The PDK used here is ASAP7 with modified .lib files: the timing, capacitance and power values were changed, while the .lef, .gds and wire RC files are unchanged. All results below are for the modified .lib, and differ from what the original PDK gives.

===== config.mk =====
export PLATFORM = asap7
export DESIGN_NAME = video_source_sequencer_flat
export DESIGN_NICKNAME = d
export VERILOG_FILES = /design/src/rtl/video_source_sequencer_pkg.sv /design/src/rtl/video_source_sequencer_if.sv /design/src/rtl/video_source_sequencer_fieldstart_detect.sv /design/src/rtl/video_source_sequencer.sv /design/src/flat_wrapper.sv
export SDC_FILE = /design/constraint.sdc
export NUM_CORES = 1
export LEC_CHECK = 0
export BUFFER_PORTS_ARGS = -buffer_cell BUFx2_ASAP7_75t_R
export CAP_MARGIN = 10
export CORE_ASPECT_RATIO = 1.2
export CORE_MARGIN = 1.5
export CORE_UTILIZATION = 35
export CORNER = TC
export CTS_BUF_LIST = BUFx4_ASAP7_75t_R BUFx8_ASAP7_75t_R BUFx16f_ASAP7_75t_R
export CTS_CLUSTER_DIAMETER = 10
export CTS_CLUSTER_SIZE = 12
export DETAILED_ROUTE_END_ITERATION = 10
export GPL_TIMING_DRIVEN = 1
export HOLD_SLACK_MARGIN = 3.0
export MAX_ROUTING_LAYER = M5
export PLACE_DENSITY_LB_ADDON = 0.1
export SETUP_SLACK_MARGIN = 50.0
export SLEW_MARGIN = 30
export SYNTH_ARGS = -nofsm -noshare
export SYNTH_HDL_FRONTEND = slang
export SYNTH_SLANG_ARGS = --single-unit
export TC_NLDM_LIB_FILES = /design/modified/asap7sc7p5t_AO_RVT_TT_nldm_211120.lib /design/modified/asap7sc7p5t_INVBUF_RVT_TT_nldm_220122.lib /design/modified/asap7sc7p5t_OA_RVT_TT_nldm_211120.lib /design/modified/asap7sc7p5t_SIMPLE_RVT_TT_nldm_211120.lib /design/modified/asap7sc7p5t_SEQ_RVT_TT_nldm_220123.lib

===== constraint.sdc =====
# times in ps, capacitances in fF
create_clock -name pixelClockX6 -period 330 [get_ports pixelClockX6]
set_clock_uncertainty 10 [all_clocks]
set_input_delay 66 -clock pixelClockX6 [delete_from_list [all_inputs] [get_ports pixelClockX6]]
set_output_delay 66 -clock pixelClockX6 [all_outputs]
set_load 3 [all_outputs]

===== src/rtl/video_source_sequencer_pkg.sv =====
// Shared encodings for the video source sequencer: mixer source codes,
// sequencer states and counter widths.
package video_pkg;

   typedef enum logic [1:0] {
      SRC_PI       = 2'd0,
      SRC_TESTCARD = 2'd1,
      SRC_OVERLAY  = 2'd2,
      SRC_BLACK    = 2'd3
   } src_t;

   typedef enum logic [1:0] {
      ST_IDLE,
      ST_ALIGN,
      ST_MUTE,
      ST_COMMIT
   } state_t;

   localparam int TIMEOUT_W = 19;
   localparam int FIELD_W   = 3;

endpackage


===== src/rtl/video_source_sequencer_if.sv =====
// Source-change request channel between a controller and the sequencer.
interface video_source_sequencer_if;

   // reqValid/reqReady: a request transfers on a cycle where both are high.
   // Requests offered while reqReady is low are dropped, never queued.
   logic       reqValid;
   logic [1:0] reqSource;
   logic       reqReady;

   modport master (output reqValid, output reqSource, input reqReady);
   modport slave  (input reqValid, input reqSource, output reqReady);

endinterface


===== src/rtl/video_source_sequencer_fieldstart_detect.sv =====
// Enable-gated sampler for an active-low sync; pulses on a 1->0 transition
// seen across two consecutive enable cycles.
module fieldstart_detect (
   input  logic clk,
   input  logic rst,
   input  logic en,
   input  logic sync_n,
   output logic start
);

   logic sample_q;

   always_ff @(posedge clk) begin
      if (rst) begin
         sample_q <= 1'b0;
      end else if (en) begin
         sample_q <= sync_n;
      end
   end

   assign start = en & sample_q & ~sync_n;

endmodule


===== src/rtl/video_source_sequencer.sv =====
// Switches the mixer source only at field boundaries, muting whole fields
// around the change and forcing the switch if vSync disappears.
module video_source_sequencer
   import video_pkg::*;
#(
   parameter int         MUTE_FIELDS    = 2,
   parameter int         TIMEOUT_PIXELS = 400000,
   parameter logic [1:0] DEFAULT_SOURCE = SRC_PI
) (
   input  logic                    pixelClockX6,
   input  logic                    reset,
   input  logic                    pixelClockX1_en,
   input  logic                    vSync,
   video_source_sequencer_if.slave req,
   output logic [1:0]              srcSelect,
   output logic                    muteActive,
   output logic                    switchDone,
   output logic                    timeoutFlag,
   output state_t                  fsm_state
);

   localparam logic [TIMEOUT_W-1:0] TIMEOUT_LAST = TIMEOUT_W'(TIMEOUT_PIXELS - 1);
   localparam logic [FIELD_W-1:0]   MUTE_LOAD    = FIELD_W'(MUTE_FIELDS);

   state_t               state_q, state_d;
   logic [1:0]           src_q, src_d, pend_q, pend_d;
   logic                 mute_q, mute_d, done_q, done_d, tflag_q, tflag_d;
   logic [FIELD_W-1:0]   fcnt_q, fcnt_d;
   logic [TIMEOUT_W-1:0] tcnt_q, tcnt_d;
   logic                 field_start, accept, timeout_hit, commit;

   fieldstart_detect u_field (
      .clk    (pixelClockX6),
      .rst    (reset),
      .en     (pixelClockX1_en),
      .sync_n (vSync),
      .start  (field_start)
   );

   assign req.reqReady = (state_q == ST_IDLE);
   assign accept       = req.reqValid && req.reqReady;
   // A field start on the last allowed pixel beats the timeout.
   assign timeout_hit  = pixelClockX1_en && !field_start && (tcnt_q == TIMEOUT_LAST);

   always_comb begin
      state_d = state_q;
      src_d   = src_q;
      pend_d  = pend_q;
      mute_d  = mute_q;
      done_d  = 1'b0;
      tflag_d = tflag_q;
      fcnt_d  = fcnt_q;
      tcnt_d  = tcnt_q;
      commit  = 1'b0;
      case (state_q)
         ST_IDLE: begin
            if (accept) begin
               if (req.reqSource == src_q) begin
                  done_d = 1'b1;
               end else begin
                  pend_d  = req.reqSource;
                  tflag_d = 1'b0;
                  tcnt_d  = '0;
                  state_d = ST_ALIGN;
               end
            end
         end
         ST_ALIGN, ST_MUTE: begin
            if (field_start) begin
               tcnt_d = '0;
               if (state_q == ST_ALIGN) begin
                  if (MUTE_FIELDS == 0) begin
                     commit = 1'b1;
                  end else begin
                     mute_d  = 1'b1;
                     fcnt_d  = MUTE_LOAD;
                     state_d = ST_MUTE;
                  end
               end else if (fcnt_q <= 1) begin
                  commit = 1'b1;
               end else begin
                  fcnt_d = fcnt_q - 1'b1;
               end
            end else if (timeout_hit) begin
               tflag_d = 1'b1;
               commit  = 1'b1;
            end else if (pixelClockX1_en) begin
               tcnt_d = tcnt_q + 1'b1;
            end
         end
         ST_COMMIT: state_d = ST_IDLE;
         default:   state_d = ST_IDLE;
      endcase
      // Commit results are registered on entry so they are visible during
      // the single COMMIT cycle, i.e. the cycle after the deciding event.
      if (commit) begin
         state_d = ST_COMMIT;
         src_d   = pend_q;
         mute_d  = 1'b0;
         done_d  = 1'b1;
         fcnt_d  = '0;
      end
   end

   always_ff @(posedge pixelClockX6) begin
      if (reset) begin
         state_q <= ST_IDLE;
         src_q   <= DEFAULT_SOURCE;
         pend_q  <= DEFAULT_SOURCE;
         mute_q  <= 1'b0;
         done_q  <= 1'b0;
         tflag_q <= 1'b0;
         fcnt_q  <= '0;
         tcnt_q  <= '0;
      end else begin
         state_q <= state_d;
         src_q   <= src_d;
         pend_q  <= pend_d;
         mute_q  <= mute_d;
         done_q  <= done_d;
         tflag_q <= tflag_d;
         fcnt_q  <= fcnt_d;
         tcnt_q  <= tcnt_d;
      end
   end

   assign srcSelect   = src_q;
   assign muteActive  = mute_q;
   assign switchDone  = done_q;
   assign timeoutFlag = tflag_q;
   assign fsm_state   = state_q;

endmodule


===== src/flat_wrapper.sv =====
// flat-port wrapper written by rule: the top's interface ports become plain ports
module video_source_sequencer_flat import video_pkg::*;
#(
   parameter int         MUTE_FIELDS    = 2,
   parameter int         TIMEOUT_PIXELS = 400000,
   parameter logic [1:0] DEFAULT_SOURCE = SRC_PI
)
  (pixelClockX6, reset, pixelClockX1_en, vSync, srcSelect, muteActive, switchDone, timeoutFlag, fsm_state, req_reqValid, req_reqSource, req_reqReady);
  video_source_sequencer_if req_i ();
  input  logic pixelClockX6;
  input  logic reset;
  input  logic pixelClockX1_en;
  input  logic vSync;
  output logic [1:0] srcSelect;
  output logic muteActive;
  output logic switchDone;
  output logic timeoutFlag;
  output state_t fsm_state;
  input wire logic [$bits(req_i.reqValid)-1:0] req_reqValid;
  input wire logic [$bits(req_i.reqSource)-1:0] req_reqSource;
  output wire logic [$bits(req_i.reqReady)-1:0] req_reqReady;
  assign req_i.reqValid = req_reqValid;
  assign req_i.reqSource = req_reqSource;
  assign req_reqReady = req_i.reqReady;
  video_source_sequencer #(.MUTE_FIELDS(MUTE_FIELDS), .TIMEOUT_PIXELS(TIMEOUT_PIXELS), .DEFAULT_SOURCE(DEFAULT_SOURCE)) u_core (.pixelClockX6(pixelClockX6), .reset(reset), .pixelClockX1_en(pixelClockX1_en), .vSync(vSync), .req(req_i), .srcSelect(srcSelect), .muteActive(muteActive), .switchDone(switchDone), .timeoutFlag(timeoutFlag), .fsm_state(fsm_state));
endmodule

===== asap7_excerpts/config.mk =====
# Excerpt of asap7/config.mk
# A value set with ?= is a default, which the design's own settings replace.
export DONT_USE_CELLS          = *x1p*_ASAP7* *xp*_ASAP7*
export DONT_USE_CELLS          += SDF* ICG*
export IO_PLACER_H             ?= M4
export IO_PLACER_V             ?= M5
export PLACE_DENSITY ?= 0.60
export MIN_ROUTING_LAYER       ?= M2
export MIN_CLK_ROUTING_LAYER   ?= M4
export MAX_ROUTING_LAYER       ?= M7

===== asap7_excerpts/tech.lef =====
# Excerpt of asap7/lef/asap7_tech_1x_201209.lef
LAYER M2
  TYPE ROUTING ;
  DIRECTION HORIZONTAL ;
  WIDTH 0.018 ;
  PITCH 0.045 0.036 ;
END M2
LAYER M3
  TYPE ROUTING ;
  DIRECTION VERTICAL ;
  PITCH 0.036 ;
  WIDTH 0.018 ;
END M3
LAYER M4
  TYPE ROUTING ;
  DIRECTION HORIZONTAL ;
  PITCH 0.048 ;
  WIDTH 0.024 ;
END M4
LAYER M5
  TYPE ROUTING ;
  DIRECTION VERTICAL ;
  PITCH 0.048 ;
  WIDTH 0.024 ;
END M5
LAYER M6
  TYPE ROUTING ;
  DIRECTION HORIZONTAL ;
  PITCH 0.064 ;
  WIDTH 0.032 ;
END M6
LAYER M7
  TYPE ROUTING ;
  DIRECTION VERTICAL ;
  PITCH 0.064 ;
  WIDTH 0.032 ;
  TYPE ROUTING ;
  DIRECTION VERTICAL ;
END M7
# Excerpt of asap7/lef/asap7sc7p5t_28_R_1x_220121a.lef
SITE asap7sc7p5t
  CLASS CORE ;
  SIZE 0.054 BY 0.270 ;
END asap7sc7p5t

===== asap7_excerpts/setRC.tcl =====
# Excerpt of asap7/setRC.tcl
# Resistance in kohm and capacitance in fF, per um of wire. Final timing uses extracted values instead.
set_layer_rc -layer M2 -resistance 4.62311E-02 -capacitance 1.84542E-01
set_layer_rc -layer M3 -resistance 3.63251E-02 -capacitance 1.53955E-01
set_layer_rc -layer M4 -resistance 2.03083E-02 -capacitance 1.89434E-01
set_layer_rc -layer M5 -resistance 1.93005E-02 -capacitance 1.71593E-01
set_layer_rc -layer M6 -resistance 1.18619E-02 -capacitance 1.76146E-01
set_layer_rc -layer M7 -resistance 1.25311E-02 -capacitance 1.47030E-01
set_wire_rc -signal -resistance 3.23151E-02 -capacitance 1.73323E-01
set_wire_rc -clock -resistance 5.13971E-02 -capacitance 1.44549E-01

===== asap7_excerpts/modified/cells.lib =====
/* modified .lib: these are not the original PDK's values */
/* Excerpt of the modified library that the flow read. Cells: for some kinds of gate, the type with
   the most instances after synthesis of the first run. Some cells of the worst setup path after
   synthesis of the first run are included. Some of that path's arcs have their delay table, with
   only the index points near the path's slews and loads. Where several tables fit an arc's edges,
   the slowest sets its delay; tables that set no delay on this path are left out. The other tables
   are samples, cut to their first index points. Units and nominal conditions, the same in each
   file, are given once. Other cells, attributes and tables are omitted. */
/* /design/modified/asap7sc7p5t_AO_RVT_TT_nldm_211120.lib (modified) */
library (asap7sc7p5t_AO_RVT_TT_nldm_211120) {
  delay_model : table_lookup;
  capacitive_load_unit (1,ff);
  leakage_power_unit : "1pW";
  time_unit : "1ps";
  voltage_unit : "1V";
  nom_voltage : 0.7;
  lu_table_template (delay_template_7x7_x1) {
    variable_1 : input_net_transition;
    variable_2 : total_output_net_capacitance;
  }
  cell (AO21x1_ASAP7_75t_R) {
    area : 0.08748;
    leakage_power () {
      value : 309.399;
    }
    pin (Y) {
      direction : output;
      function : "(A1 * A2) + (B)";
    }
    pin (A1) {
      direction : input;
      capacitance : 0.45038;
    }
    pin (A2) {
      direction : input;
      capacitance : 0.461716;
    }
    pin (B) {
      direction : input;
      capacitance : 0.462297;
    }
  }
  cell (AO32x1_ASAP7_75t_R) {
    area : 0.11664;
    pin (Y) {
      direction : output;
      function : "(A1 * A2 * A3) + (B1 * B2)";
      timing () {
        related_pin : "B1";
        timing_sense : positive_unate;
        timing_type : combinational;
        when : "(A1 * A2 * !A3 * B2)";
        cell_rise (delay_template_7x7_x1) {
          index_1 ("5, 10, 20");
          index_2 ("0.72, 1.44, 2.88");
          values ( \
            "15.286, 17.9384, 22.406", \
            "16.3463, 18.9977, 23.4654", \
            "18.4202, 21.0487, 25.5279" \
          );
        }
      }
    }
    pin (A1) {
      direction : input;
      capacitance : 0.406943;
    }
    pin (A2) {
      direction : input;
      capacitance : 0.337666;
    }
    pin (A3) {
      direction : input;
      capacitance : 0.376915;
    }
    pin (B1) {
      direction : input;
      capacitance : 0.358871;
    }
    pin (B2) {
      direction : input;
      capacitance : 0.324918;
    }
  }
}
/* /design/modified/asap7sc7p5t_INVBUF_RVT_TT_nldm_220122.lib (modified) */
library (asap7sc7p5t_INVBUF_RVT_TT_nldm_211120) {
  lu_table_template (delay_template_7x7_x1) {
    variable_1 : input_net_transition;
    variable_2 : total_output_net_capacitance;
  }
  power_lut_template (power_template_7x7_x1) {
    variable_1 : input_transition_time;
    variable_2 : total_output_net_capacitance;
  }
  cell (BUFx2_ASAP7_75t_R) {
    area : 0.0729;
    leakage_power () {
      value : 244.203;
    }
    pin (Y) {
      direction : output;
      function : "A";
      timing () {
        related_pin : "A";
        timing_sense : positive_unate;
        timing_type : combinational;
        cell_rise (delay_template_7x7_x1) {
          index_1 ("5, 10");
          index_2 ("1.44, 2.88, 5.76");
          values ( \
            "11.4832, 13.7314, 17.7828", \
            "12.6886, 14.8896, 19.0152" \
          );
        }
      }
      internal_power () {
        related_pin : "A";
        rise_power (power_template_7x7_x1) {
          index_1 ("5, 10, 20");
          index_2 ("1.44, 2.88");
          values ( \
            "0.264165, 0.276798", \
            "0.258625, 0.270209", \
            "0.247093, 0.254488" \
          );
        }
      }
    }
    pin (A) {
      direction : input;
      capacitance : 0.491537;
    }
  }
  cell (INVx1_ASAP7_75t_R) {
    area : 0.04374;
    leakage_power () {
      value : 130.455;
    }
    pin (Y) {
      direction : output;
      function : "!A";
      timing () {
        related_pin : "A";
        timing_sense : negative_unate;
        timing_type : combinational;
        cell_rise (delay_template_7x7_x1) {
          index_1 ("10, 20");
          index_2 ("0.72, 1.44");
          values ( \
            "10.1783, 13.5906", \
            "13.564, 17.8643" \
          );
        }
      }
    }
    pin (A) {
      direction : input;
      capacitance : 0.719116;
    }
  }
}
/* /design/modified/asap7sc7p5t_OA_RVT_TT_nldm_211120.lib (modified) */
library (asap7sc7p5t_OA_RVT_TT_nldm_211120) {
  lu_table_template (delay_template_7x7_x1) {
    variable_1 : input_net_transition;
    variable_2 : total_output_net_capacitance;
  }
  power_lut_template (power_template_7x7_x1) {
    variable_1 : input_transition_time;
    variable_2 : total_output_net_capacitance;
  }
  cell (OAI21x1_ASAP7_75t_R) {
    area : 0.11664;
    leakage_power () {
      value : 166.701;
    }
    pin (Y) {
      direction : output;
      function : "(!A1 * !A2) + (!B)";
      timing () {
        related_pin : "A1";
        timing_sense : negative_unate;
        timing_type : combinational;
        cell_rise (delay_template_7x7_x1) {
          index_1 ("5, 10, 20");
          index_2 ("0.72, 1.44, 2.88");
          values ( \
            "8.16196, 10.4133, 14.8814", \
            "9.36039, 11.6343, 16.1306", \
            "11.8462, 14.2382, 18.7501" \
          );
        }
      }
      internal_power () {
        related_pin : "B";
        when : "(!A1 * A2)";
        rise_power (power_template_7x7_x1) {
          index_1 ("5, 10");
          index_2 ("0.72, 1.44");
          values ( \
            "0.411419, 0.415838", \
            "0.399436, 0.407438" \
          );
        }
      }
    }
    pin (A1) {
      direction : input;
      capacitance : 1.0679;
    }
    pin (A2) {
      direction : input;
      capacitance : 0.914397;
    }
    pin (B) {
      direction : input;
      capacitance : 1.20066;
    }
  }
}
/* /design/modified/asap7sc7p5t_SIMPLE_RVT_TT_nldm_211120.lib (modified) */
library (asap7sc7p5t_SIMPLE_RVT_TT_nldm_211120) {
  lu_table_template (delay_template_7x7_x1) {
    variable_1 : input_net_transition;
    variable_2 : total_output_net_capacitance;
  }
  cell (AND3x1_ASAP7_75t_R) {
    area : 0.08748;
    leakage_power () {
      value : 134.011;
    }
    pin (Y) {
      direction : output;
      function : "(A * B * C)";
      timing () {
        related_pin : "A";
        timing_sense : positive_unate;
        timing_type : combinational;
        cell_rise (delay_template_7x7_x1) {
          index_1 ("5, 10, 20");
          index_2 ("0.72, 1.44, 2.88");
          values ( \
            "22.1222, 25.9425, 32.4757", \
            "23.431, 27.299, 33.7572", \
            "26.3258, 30.0825, 36.6044" \
          );
        }
      }
    }
    pin (A) {
      direction : input;
      capacitance : 0.684116;
    }
    pin (B) {
      direction : input;
      capacitance : 0.641497;
    }
    pin (C) {
      direction : input;
      capacitance : 0.640656;
    }
  }
  cell (NAND2x1_ASAP7_75t_R) {
    area : 0.08748;
    leakage_power () {
      value : 113.132;
    }
    pin (Y) {
      direction : output;
      function : "(!A) + (!B)";
      timing () {
        related_pin : "A";
        timing_sense : negative_unate;
        timing_type : combinational;
        cell_rise (delay_template_7x7_x1) {
          index_1 ("5, 10, 20");
          index_2 ("0.72, 1.44");
          values ( \
            "9.44316, 12.1406", \
            "11.0042, 13.7901", \
            "14.3331, 17.0666" \
          );
        }
      }
    }
    pin (A) {
      direction : input;
      capacitance : 0.831754;
    }
    pin (B) {
      direction : input;
      capacitance : 0.831878;
    }
  }
  cell (NOR2x1_ASAP7_75t_R) {
    area : 0.08748;
    leakage_power () {
      value : 125.556;
    }
    pin (Y) {
      direction : output;
      function : "(!A * !B)";
      timing () {
        related_pin : "A";
        timing_sense : negative_unate;
        timing_type : combinational;
        cell_rise (delay_template_7x7_x1) {
          index_1 ("5, 10, 20");
          index_2 ("0.72, 1.44");
          values ( \
            "6.55228, 8.53302", \
            "7.6138, 9.61018", \
            "9.2992, 11.5207" \
          );
        }
      }
    }
    pin (A) {
      direction : input;
      capacitance : 1.02139;
    }
    pin (B) {
      direction : input;
      capacitance : 1.03752;
    }
  }
  cell (OR3x1_ASAP7_75t_R) {
    area : 0.08748;
    leakage_power () {
      value : 177.816;
    }
    pin (Y) {
      direction : output;
      function : "(A) + (B) + (C)";
    }
    pin (A) {
      direction : input;
      capacitance : 0.561934;
    }
    pin (B) {
      direction : input;
      capacitance : 0.525409;
    }
    pin (C) {
      direction : input;
      capacitance : 0.525681;
    }
  }
  cell (OR4x1_ASAP7_75t_R) {
    area : 0.10206;
    pin (Y) {
      direction : output;
      function : "(A) + (B) + (C) + (D)";
      timing () {
        related_pin : "D";
        timing_sense : positive_unate;
        timing_type : combinational;
        cell_fall (delay_template_7x7_x1) {
          index_1 ("10, 20");
          index_2 ("0.72, 1.44");
          values ( \
            "46.3521, 51.3436", \
            "48.6453, 53.6626" \
          );
        }
      }
    }
    pin (A) {
      direction : input;
      capacitance : 0.566366;
    }
    pin (B) {
      direction : input;
      capacitance : 0.524262;
    }
    pin (C) {
      direction : input;
      capacitance : 0.520388;
    }
    pin (D) {
      direction : input;
      capacitance : 0.53887;
    }
  }
  cell (XOR2x2_ASAP7_75t_R) {
    area : 0.16038;
    leakage_power () {
      value : 409.194;
    }
    pin (Y) {
      direction : output;
      function : "(A * !B) + (!A * B)";
      timing () {
        related_pin : "A";
        timing_sense : positive_unate;
        timing_type : combinational;
        when : "!B";
        cell_rise (delay_template_7x7_x1) {
          index_1 ("5, 10, 20");
          index_2 ("1.44, 2.88");
          values ( \
            "24.4132, 28.5535", \
            "25.6916, 29.8292", \
            "28.0622, 32.1804" \
          );
        }
      }
    }
    pin (A) {
      direction : input;
      capacitance : 1.08659;
    }
    pin (B) {
      direction : input;
      capacitance : 1.147;
    }
  }
}
/* /design/modified/asap7sc7p5t_SEQ_RVT_TT_nldm_220123.lib (modified) */
library (asap7sc7p5t_SEQ_RVT_TT_nldm_220123) {
  lu_table_template (delay_template_7x7) {
    variable_1 : input_net_transition;
    variable_2 : total_output_net_capacitance;
  }
  power_lut_template (passive_power_template_7x1) {
    variable_1 : input_transition_time;
  }
  cell (DFFHQNx1_ASAP7_75t_R) {
    area : 0.2916;
    leakage_power () {
      value : 388.256;
    }
    pin (QN) {
      direction : output;
      function : "IQN";
      timing () {
        related_pin : "CLK";
        timing_sense : non_unate;
        timing_type : rising_edge;
        cell_fall (delay_template_7x7) {
          index_1 ("5, 10");
          index_2 ("2.88, 5.76, 11.52");
          values ( \
            "40.0825, 48.5324, 62.5619", \
            "41.2645, 49.7147, 63.7407" \
          );
        }
      }
    }
    pin (CLK) {
      direction : input;
      capacitance : 0.469989;
      internal_power () {
        when : "(!D * !QN)";
        fall_power (passive_power_template_7x1) {
          index_1 ("5, 10, 20");
          values ( \
            "0.694343, 0.69019, 0.683052" \
          );
        }
      }
    }
    pin (D) {
      direction : input;
      capacitance : 0.553234;
    }
    ff (IQN,IQNN) {
      clocked_on : "CLK";
      next_state : "!D";
    }
  }
}

(results with the modified .lib)
* Cells and area after synthesis of the first run, for the excerpt's cell types
** Instances and area
- DFFHQNx1 :: number 32, area 9.331 sq um
- BUFx2 :: number 25, area 1.822 sq um
- INVx1 :: number 21, area 0.919 sq um
- OAI21x1 :: number 12, area 1.400 sq um
- AND3x1 :: number 12, area 1.050 sq um
- NAND2x1 :: number 11, area 0.962 sq um
- OR3x1 :: number 10, area 0.875 sq um
- AO21x1 :: number 8, area 0.700 sq um
- NOR2x1 :: number 6, area 0.525 sq um
- XOR2x2 :: number 4, area 0.642 sq um
- AO32x1 :: number 4, area 0.467 sq um
- OR4x1 :: number 4, area 0.408 sq um
- types not in the excerpt (14) :: number 60, area 6.780 sq um
- total :: number 209, area 25.880 sq um

* Cell delays on the worst setup path before layout of the first run
OpenSTA, ideal clock, no wires.
** Start of the path
- Path kind :: register to register
- Clock arrival at the launching flip-flop :: 0.0 ps
** Arc by arc
- DFFHQNx1 :: pins CLK to QN, edges rise to fall, input slew 0.0 ps, fanout 6, load 4.30 fF, cell delay 43.1 ps
- OR5x1 :: pins A to Y, edges fall to fall, input slew 29.8 ps, fanout 4, load 2.68 fF, cell delay 65.2 ps
- OR5x1 :: pins E to Y, edges fall to fall, input slew 37.1 ps, fanout 5, load 3.21 fF, cell delay 79.1 ps
- OR5x1 :: pins E to Y, edges fall to fall, input slew 41.4 ps, fanout 1, load 0.58 fF, cell delay 62.6 ps
- BUFx3 :: pins A to Y, edges fall to fall, input slew 18.6 ps, fanout 10, load 5.73 fF, cell delay 18.4 ps
- OR4x1 :: pins D to Y, edges fall to fall, input slew 11.7 ps, fanout 1, load 0.72 fF, cell delay 46.7 ps
- INVx1 :: pins A to Y, edges fall to rise, input slew 17.3 ps, fanout 1, load 0.36 fF, cell delay 10.6 ps
- AO32x1 :: pins B1 to Y, edges rise to rise, input slew 10.7 ps, fanout 1, load 0.49 fF, cell delay 15.7 ps
- BUFx2 :: pins A to Y, edges rise to rise, input slew 8.0 ps, fanout 1, load 0.55 fF, cell delay 10.8 ps
** At the end point
- Arrival :: 352.2 ps
- Data required time :: 312.7 ps
- Setup slack :: -39.5 ps

(results with the modified .lib)
==> results of run 1 <==
-- area by class of cell --
class | count | share of cell area
inverters | 21 | 0.0303
clock buffers | 8 | 0.0293
repair buffers | 37 | 0.106
well taps | 68 | 0.0654
flip-flops and latches | 32 | 0.308
multi-input cells | 131 | 0.462
-- worst min-delay path by stage --
| stage | from | end | slack (ps) | cells past startpoint |
|---|---|---|---|---|
| global placement | u_core.muteActive | u_core.muteActive | 24 | 1 |
| global route | u_core.muteActive | u_core.muteActive | 27 | 1 |
| CTS | u_core.muteActive | u_core.muteActive | 24 | 1 |
| finish | u_core.muteActive | u_core.muteActive | 24 | 1 |
| detailed placement | u_core.muteActive | u_core.muteActive | 25 | 1 |
| floorplan | u_core.muteActive | u_core.muteActive | 23 | 1 |
-- routing by layer --
layer | vias up | wire (um) | track usage | part of all wire
M1 | 759 | - | - | -
M2 | 966 | 205 | 0.0949 | 0.42
M3 | 53 | 244 | 0.0926 | 0.50
M4 | 13 | 18 | 0.0137 | 0.037
M5 | 0 | 16 | 0.0173 | 0.033
M6 | 0 | 0 | - | 0
M7 | - | 0 | - | 0
-- power by group through the flow --
stage | logic (mW) | registers (mW) | clock network, mW
after CTS | 0.170 | 0.168 | 0.113
final | 0.174 | 0.168 | 0.112
after detailed placement | 0.151 | 0.172 | 0
after global placement | 0.151 | 0.172 | 0
after floorplan | 0.154 | 0.167 | 0
after global routing | 0.183 | 0.168 | 0.117
-- logic make-up after synthesis --
logic type,Yosys count
buf+inv,47
simple gates,71
flops,32
xor+xnor,6
compound gates,53
-- layout by cell type (no fill, tap or decap), drive strengths merged, types with 5 or more instances in the layout --
cell,instances
AND4,6
AOI21,5
NAND2,11
OR2,7
BUF,45
NOR2,6
OA21,10
DFFHQN,32
OAI21,12
INV,21
AND2,7
AND3,12
OA211,10
OR3,10
AO21,8
-- what timing repair did --
item / in CTS / in global routing
resized for setup: 1 / 3
pin swaps: 11 / 4
setup buffers: 4 / 4
cloned: 0 / 1
endpoints found under the setup margin: 12 / 13
-- flip-flops by register name, summed over array words and instances (netlist names) --
register and cells:
u_core.fcnt_q 3, u_core.fsm_state 2, u_core.muteActive 1, u_core.pend_q 2
u_core.srcSelect 2, u_core.switchDone 1, u_core.tcnt_q 19, u_core.timeoutFlag 1
u_core.u_field.sample_q 1
==> flow_summary_export.csv, run 1 <==
group,metric,value,unit
synthesis,ys_ff_latch,32,
global_route,grt_overflow_total,0,
global_route,grt_util_all_layers,0.0586,
run_status,status,"finished clean",
detailed_routing,vias_per_cell,6.03,
layout,nets,235,
synthesis,synth-compound-area-share,0.237,
critical_path,crit_top_cell,"OR5x1",
floorplan,fp.dieW,10.8,um
synthesis,yosysSeqAreaShare,0.361,
clocking,cts_tree,"done",
pwr,power.density,14900,nW/um^2
place,portBuffers,14,
synthesis,synth_fa_ha_area_frac,0,
floorplan,die_h,12.4,um
pwr,p_total,0.453,mW
clocking,clockBufferDepth,2,
pwr,ir_drop,2.65,mV
timing,rsz0062_at_grt,"yes",
critical_path,worst_r2r_path_depth,7,
layout,antennaDiodeCount,0,
critical_path,crit_slowest_cell,"OR5x1",
synthesis,synthXorXnorAreaFrac,0.0372,
timing,fin_setup_tns,0,ps
synthesis,yosysMostFrequentCell,"DFFHQNx1",
layout,final_design_area_no_fill,30.3,sq um
layout,drive_gt1_frac,0.384,
timing,finalSetupViolations,0,
synthesis,synth_comb_area_leader,"simple AND/OR/NAND/NOR gates",
timing,fin_crit_sh,0.990,
layout,fillers,385,
critical_path,cp.arrival,349,ps
synthesis,ys_async_sr_fraction,0,
detailed_routing,drtAntennaViolNets,0,
synthesis,netlist_top_cells_area,"DFFHQNx1 36%, BUFx2 7.0%, OAI21x1 5.4%",
place,postPlaceCellArea,28.5,sq um
place,place_ws,-1.62,ps
synthesis,yosys.area.top_type,"DFFHQNx1",
critical_path,r2r_end,"u_core.tcnt_q[16]",
critical_path,cp_slowest_stage_delay,63,ps
clocking,insertion_delay,35,ps
pwr,switching_share,0.296,
clocking,path_clk_slew,14,ps
timing,slew_headroom,0.860,
synthesis,synthFlopType,"DFFHQNx1",
pwr,combPwrFrac,0.383,
floorplan,dieArea,135,sq um
critical_path,crit_type,"flip-flop to flip-flop",
synthesis,mappedNetlistNets,216,
layout,area_growth,17.2,%
synthesis,synth-simple-area-share,0.256,
run,drv_cap,0,
critical_path,cp_top_family,"simple AND/OR/NAND/NOR gates",
synthesis,synth_top_area_frac,0.361,
timing,worst_slew_pin_slew,44.7,ps
synthesis,synth_common_cells,"32 x DFFHQNx1, 25 x BUFx2, 21 x INVx1, 12 x AND3x1, 12 x OAI21x1",
floorplan,core_area,71.9,sq um
clocking,root_buffer,"BUFx4",
min_path,hold_path.class,"flip-flop to flip-flop",
timing,hold_viol,0,
clocking,numCtsBuffers,5,
pwr,internal_power,0.319,mW
critical_path,worstPathMaxFanout,7,
place,gp_congestion,0.514,
critical_path,worstPathCellList,"OR5x1 > OR5x1 > OR5x1 > BUFx3 > OR2x2 > OR3x1 > AND3x1",
global_route,grt_pass1_wl,795,um
critical_path,reg2reg_from,"u_core.tcnt_q[1]",
layout,multiInputGateArea,14.0,sq um
synthesis,netlist-cell-type-count,26,
critical_path,path_depth,7,
critical_path,cp_data_required_time,352,ps
synthesis,netlist_area,25.9,sq um
layout,fin_cells,297,
pwr,p_leak,48.0,nW
place,place_hpwl,352,um
timing,worst_slack,3.40,ps
critical_path,critPathBufInv,1,
timing,holdWs,24.2,ps
global_route,grt_pass1_vias,1799,
global_route,grt_max_degree,21,
clocking,cts_sinks,32,
place,dpl.cell_count,280,
timing,finalMaxSlewViolations,0,
timing,fmax,3.06,GHz
layout,fin_util,0.422,
floorplan,num_rows,34,
critical_path,worst_setup_path_start_kind,"flip-flop",
detailed_routing,drt_first_iter_violations,62,
clocking,h-tree-depth,2,
critical_path,critical_path.startpoint,"u_core.tcnt_q[1]",
critical_path,critPathCapture,"u_core.tcnt_q[16]",
pwr,power_frac_seq,0.370,
critical_path,r2r_slack,3,ps
detailed_routing,routedWlPerCell,1.63,um
detailed_routing,drc,0,
floorplan,initial_utilization,0.360,
floorplan,io_pins,15,
detailed_routing,dr.pass1.iters,2,
layout,ff_latch_area,9.33,sq um
clocking,ctsHoldBuffers,0,
timing,post-route-min-period,327,ps
critical_path,end_kind,"flip-flop",
synthesis,avgSynthCellArea,0.124,sq um
detailed_routing,num_vias,1791,
synthesis,netlist_instances,209,
pwr,switching_power,0.134,mW
detailed_routing,wirelength,485,um
synthesis,yosys_warnings,1,
pwr,pwr-share-clk,0.247,
No activity file was read; power rests on OpenSTA's default activity.
==> run 2, diff against run 1 <==
CORE_ASPECT_RATIO = 2   (was 1.2)
(results with the modified .lib)
==> run 2 against run 1 <==
Sequential share of layout area is 0.47 points lower; design area up 1.5%; wire length up 6.4%; clock-buffer cell count decreased by 2; cell count rose by 6.7%; power decreased by 6.0%; utilization increased by 0.67 points; critical endpoint unchanged; largest cell class unchanged; highest routed layer unchanged.
==> flow_summary_export.csv, run 2 (synthesis results as in run 1) <==
group,metric,value,unit
run_status,status,"finished clean",
global_route,grt_util_all_layers,0.0631,
layout,fillers,394,
critical_path,cp.arrival,349,ps
critical_path,cp_data_required_time,353,ps
timing,slew_headroom,0.856,
timing,finalSetupViolations,0,
timing,fmax,3.06,GHz
critical_path,cp_top_family,"simple AND/OR/NAND/NOR gates",
floorplan,fp.dieW,9.08,um
critical_path,worstPathMaxFanout,5,
global_route,grt_max_degree,21,
place,portBuffers,14,
layout,nets,235,
detailed_routing,dr.pass1.iters,2,
layout,area_growth,19.0,%
layout,layout_common_cells,"32 x DFFHQNx1, 21 x INVx1, 19 x BUFx3",
layout,fin_cells,317,
clocking,numCtsBuffers,5,
timing,fin_crit_sh,0.989,
global_route,grt_pass1_wl,819,um
timing,hold_viol,0,
floorplan,die_h,15.2,um
run,drv_cap,0,
global_route,grt_pass1_vias,1815,
layout,largest_reg_flops,19,
floorplan,num_rows,44,
layout,drive_gt1_frac,0.384,
detailed_routing,routedWlPerCell,1.63,um
timing,rsz0062_at_grt,"yes",
layout,top_register,"u_core.tcnt_q",
critical_path,cp_slowest_stage_delay,64,ps
critical_path,worstPathCellList,"OR5x1 > OR5x1 > OR5x1 > BUFx3 > OR2x2 > OR3x1 > AND3x1",
detailed_routing,drtAntennaViolNets,0,
place,dpl.cell_count,301,
pwr,ir_drop,2.38,mV
floorplan,io_pins,15,
critical_path,critPathBufInv,1,
layout,reg_top3,"u_core.tcnt_q (19), u_core.fcnt_q (3)",
critical_path,worst_setup_path_start_kind,"flip-flop",
pwr,power.density,13800,nW/um^2
detailed_routing,wirelength,516,um
clocking,cts_tree,"done",
detailed_routing,drc,0,
clocking,insertion_delay,36,ps
floorplan,dieArea,138,sq um
critical_path,crit_slowest_cell,"OR5x1",
global_route,grt_overflow_total,0,
place,gp_congestion,0.517,
clocking,path_clk_slew,14,ps
clocking,root_buffer,"BUFx4",
timing,worst_slew_pin_slew,45.9,ps
layout,antennaDiodeCount,0,
floorplan,initial_utilization,0.360,
clocking,cts_sinks,32,
timing,finalMaxSlewViolations,0,
floorplan,core_area,71.9,sq um
clocking,h-tree-depth,2,
critical_path,crit_type,"flip-flop to flip-flop",
detailed_routing,drt_first_iter_violations,15,
timing,post-route-min-period,326,ps
timing,fin_setup_tns,0,ps
detailed_routing,vias_per_cell,5.75,
min_path,hold_path.class,"flip-flop to flip-flop",
place,place_hpwl,393,um
detailed_routing,num_vias,1822,
layout,final_common_cell,"DFFHQNx1",
pwr,p_leak,48.3,nW
critical_path,end_kind,"flip-flop",
clocking,clockBufferDepth,2,
critical_path,crit_top_cell,"OR5x1",
run 2: changes by cell type in the layout (fill, tap and decap cells not counted), sizes merged:
cell	before	now
BUF	45	43
INV	21	23
run 2: area by class of cell:
type / count / area [sq um] / area share
clock buffer: 6 / 0.612 / 0.0199
clock inverter: 2 / 0.131 / 0.00426
inverter: 21 / 0.919 / 0.0298
multi-input combinational: 131 / 14.0 / 0.455
sequential: 32 / 9.33 / 0.303
tap: 88 / 2.57 / 0.0833
timing repair buffer: 37 / 3.24 / 0.105
run 2: metal layers:
metal  up-vias  global-route usage  wire length [um]
M5           0              0.0216                18
M2         991              0.0862               180
M3          60               0.111               294
M1         759                   -                 -
M7           -                   -                 0
M4          12              0.0126                23
M6           0                   -                 0
run 2: worst paths after layout:
kind / start / endpoint / slack, ps / cells past startpoint
setup / recovery: u_core.tcnt_q[4] / u_core.tcnt_q[16] / 4 / 7
hold / removal: u_core.muteActive / u_core.muteActive / 24 / 1
setup reg to reg: u_core.tcnt_q[4] / u_core.tcnt_q[16] / 4 / 7
hold reg to reg: u_core.muteActive / u_core.muteActive / 24 / 1
run 2: power breakdown:
| part | switching (mW) | internal [mW] |
|---|---|---|
| registers | 0.00992 | 0.158 |
| clock network | 0.0410 | 0.0526 |
| logic | 0.0862 | 0.0784 |
| total | 0.137 | 0.289 |
run 2: worst reg2reg max path: stages (launching register included):
cell,delay (ps)
DFFHQNx1,35
OR5x1,64
OR5x1,61
OR5x1,51
BUFx3,17
OR2x2,33
OR3x1,36
AND3x1,18
run 2: stage by stage:
stage	total power [mW]	setup slack (ps)	utilization	hold slack [ps]	cell area (sq um)
final	0.426	3.68	0.429	23.7	30.8
after detailed placement	0.325	-0.00341	0.406	24.0	29.1
after CTS	0.429	3.25	0.428	24.1	30.7
after global routing	0.440	-4.22	0.429	24.6	30.8
after floorplan	0.322	-31.8	-	23.1	26.4
after global placement	0.323	0.297	0.406	24.0	29.1
run 2: what timing repair did:
| item | 4_1_cts | 5_1_grt |
|---|---|---|
| cloned | 1 | 0 |
| pin swaps | 6 | 0 |
| endpoints found under the hold margin | 0 | 0 |
| hold buffers | 0 | 0 |
| resized for setup | 5 | 0 |
| setup buffers | 6 | 1 |
| setup endpoints to repair | 13 | 13 |
==> run 3, diff against run 2 <==
==> constraint.sdc (replaced) <==
# times in ps, capacitances in fF
create_clock -name pixelClockX6 -period 330 [get_ports pixelClockX6]
set_clock_uncertainty 10 [all_clocks]
set_input_delay 16.5 -clock pixelClockX6 [delete_from_list [all_inputs] [get_ports pixelClockX6]]
set_output_delay 16.5 -clock pixelClockX6 [all_outputs]
set_load 3 [all_outputs]
(results with the modified .lib)
==> run 3 against run 2 <==
Worst setup slack got worse by 3.6 ps; clock-buffer cell count rose by 1; critical path depth did not move; critical path type unchanged; critical endpoint unchanged.
==> flow_summary_export.csv, run 3 (synthesis results as in run 1) <==
group,metric,value,unit
timing,worst_slew_pin_slew,86.0,ps
critical_path,cp_data_required_time,352,ps
detailed_routing,drc,0,
floorplan,core_area,71.9,sq um
layout,largest_reg_flops,19,
pwr,p_total,0.446,mW
detailed_routing,dr.pass1.iters,3,
global_route,m3_usage,0.0979,
clocking,numCtsBuffers,5,
layout,reg_top3,"u_core.tcnt_q (19), u_core.fcnt_q (3)",
clocking,clockBufferDepth,2,
floorplan,dieArea,138,sq um
global_route,grt_util_all_layers,0.0581,
detailed_routing,routedWlPerCell,1.55,um
pwr,ir_drop,2.71,mV
critical_path,end_kind,"flip-flop",
critical_path,crit_type,"flip-flop to flip-flop",
global_route,grt_pass1_wl,771,um
timing,fin_crit_sh,1.00,
clocking,root_buffer,"BUFx4",
layout,top_register,"u_core.tcnt_q",
floorplan,io_pins,15,
detailed_routing,num_vias,1854,
place,place_ws,-2.47,ps
floorplan,die_h,15.2,um
global_route,m2_usage,0.0859,
timing,slew_headroom,0.731,
timing,fin_setup_tns,0,ps
critical_path,crit_slowest_cell,"OR5x1",
clocking,cts_sinks,32,
run_status,status,"finished clean",
global_route,grt_overflow_total,0,
critical_path,critPathBufInv,1,
clocking,path_clk_slew,13,ps
global_route,grt_pass1_vias,1690,
timing,hold_viol,0,
critical_path,cp_top_family,"simple AND/OR/NAND/NOR gates",
layout,fillers,373,
critical_path,worstPathMaxFanout,4,
floorplan,initial_utilization,0.360,
critical_path,crit_top_cell,"OR5x1",
layout,drive_gt1_frac,0.395,
place,place_hpwl,368,um
layout,fin_util,0.435,
timing,finalMaxSlewViolations,0,
layout,final_common_cell,"DFFHQNx1",
critical_path,worstPathCellList,"OR5x1 > OR5x1 > OR5x1 > BUFx3 > OR2x2 > OR3x1 > AND3x1",
min_path,hold_path.class,"input pin to flip-flop",
global_route,grt_util_m4,0.0135,
pwr,p_leak,48.5,nW
critical_path,cp.arrival,352,ps
layout,antennaDiodeCount,0,
layout,fin_cells,321,
detailed_routing,drt_first_iter_violations,31,
floorplan,fp.dieW,9.08,um
clocking,h-tree-depth,2,
critical_path,reg2reg_from,"u_core.tcnt_q[1]",
timing,worst_slack,0.0454,ps
global_route,grt.busiest_layer,"M3",
detailed_routing,vias_per_cell,5.78,
timing,post-route-min-period,330,ps
global_route,grt_max_degree,14,
detailed_routing,drtAntennaViolNets,0,
critical_path,worst_setup_path_start_kind,"flip-flop",
clocking,insertion_delay,35,ps
timing,rsz0062_at_grt,"yes",
timing,fmax,3.03,GHz
run,drv_cap,0,
layout,layout_common_cells,"32 x DFFHQNx1, 22 x BUFx2, 20 x INVx1",
layout,area_growth,20.7,%
floorplan,num_rows,44,
timing,finalSetupViolations,0,
place,dpl.cell_count,298,
place,portBuffers,14,
detailed_routing,wirelength,496,um
critical_path,critical_path.startpoint,"u_core.tcnt_q[1]",
clocking,cts_tree,"done",
critical_path,cp_slowest_stage_delay,66,ps
layout,nets,240,
min_path,hp-start,"req_reqSource[0]",
place,gp_congestion,0.522,
pwr,power.density,14300,nW/um^2
[run 3: worst paths after layout]
kind | slack (ps) | depth (start not counted) | endpoint
hold reg to reg | 24 | 1 | u_core.muteActive
setup reg to reg | 0.05 | 7 | u_core.tcnt_q[16]
setup / recovery | 0.05 | 7 | u_core.tcnt_q[16]
hold / removal | 9 | 3 | u_core.pend_q[0]
[run 3: timing repair]
item,in CTS,in global routing
setup buffers,3,4
hold endpoints to repair,7,1
hold buffers,7,1
endpoints found under the setup margin,9,14
cloned,0,1
pin swaps,12,5
gates resized for setup,2,2
[run 3: through the flow]
| stage | area [sq um] | hold WS (ps) |
|---|---|---|
| 2_1_floorplan | 26.4 | 15.9 |
| 3_3_place_gp | 28.9 | 22.3 |
| 3_5_place_dp | 28.9 | 22.3 |
| 4_1_cts | 30.6 | 3.25 |
| 5_1_grt | 31.2 | 6.84 |
| 6_report | 31.2 | 8.54 |
[run 3: tightest hold or removal path, stage by stage]
cell and delay, ps:
BUFx2 10, BUFx2 12, OA211x2 24
[run 3: routing by layer]
metal / vias up / wire length [um]
M1: 768 / -
M2: 1023 / 179
M3: 49 / 282
M4: 14 / 22
M5: 0 / 11
M6: 0 / 0
M7: - / 0
[run 3: layout make-up]
class / count / area, sq um / area share
multi-input cells: 131 / 14.0 / 0.448
repair buffers: 42 / 3.56 / 0.114
flip-flops and latches: 32 / 9.33 / 0.299
well taps: 88 / 2.57 / 0.0821
inverters: 21 / 0.933 / 0.0299
clock buffers: 7 / 0.860 / 0.0275
[run 3: report_power, final]
part	switching (mW)	internal (mW)	leakage, nW
logic	0.0859	0.0818	34.7
registers	0.00980	0.158	11.9
clock network	0.0376	0.0727	1.92
total	0.133	0.313	48.5
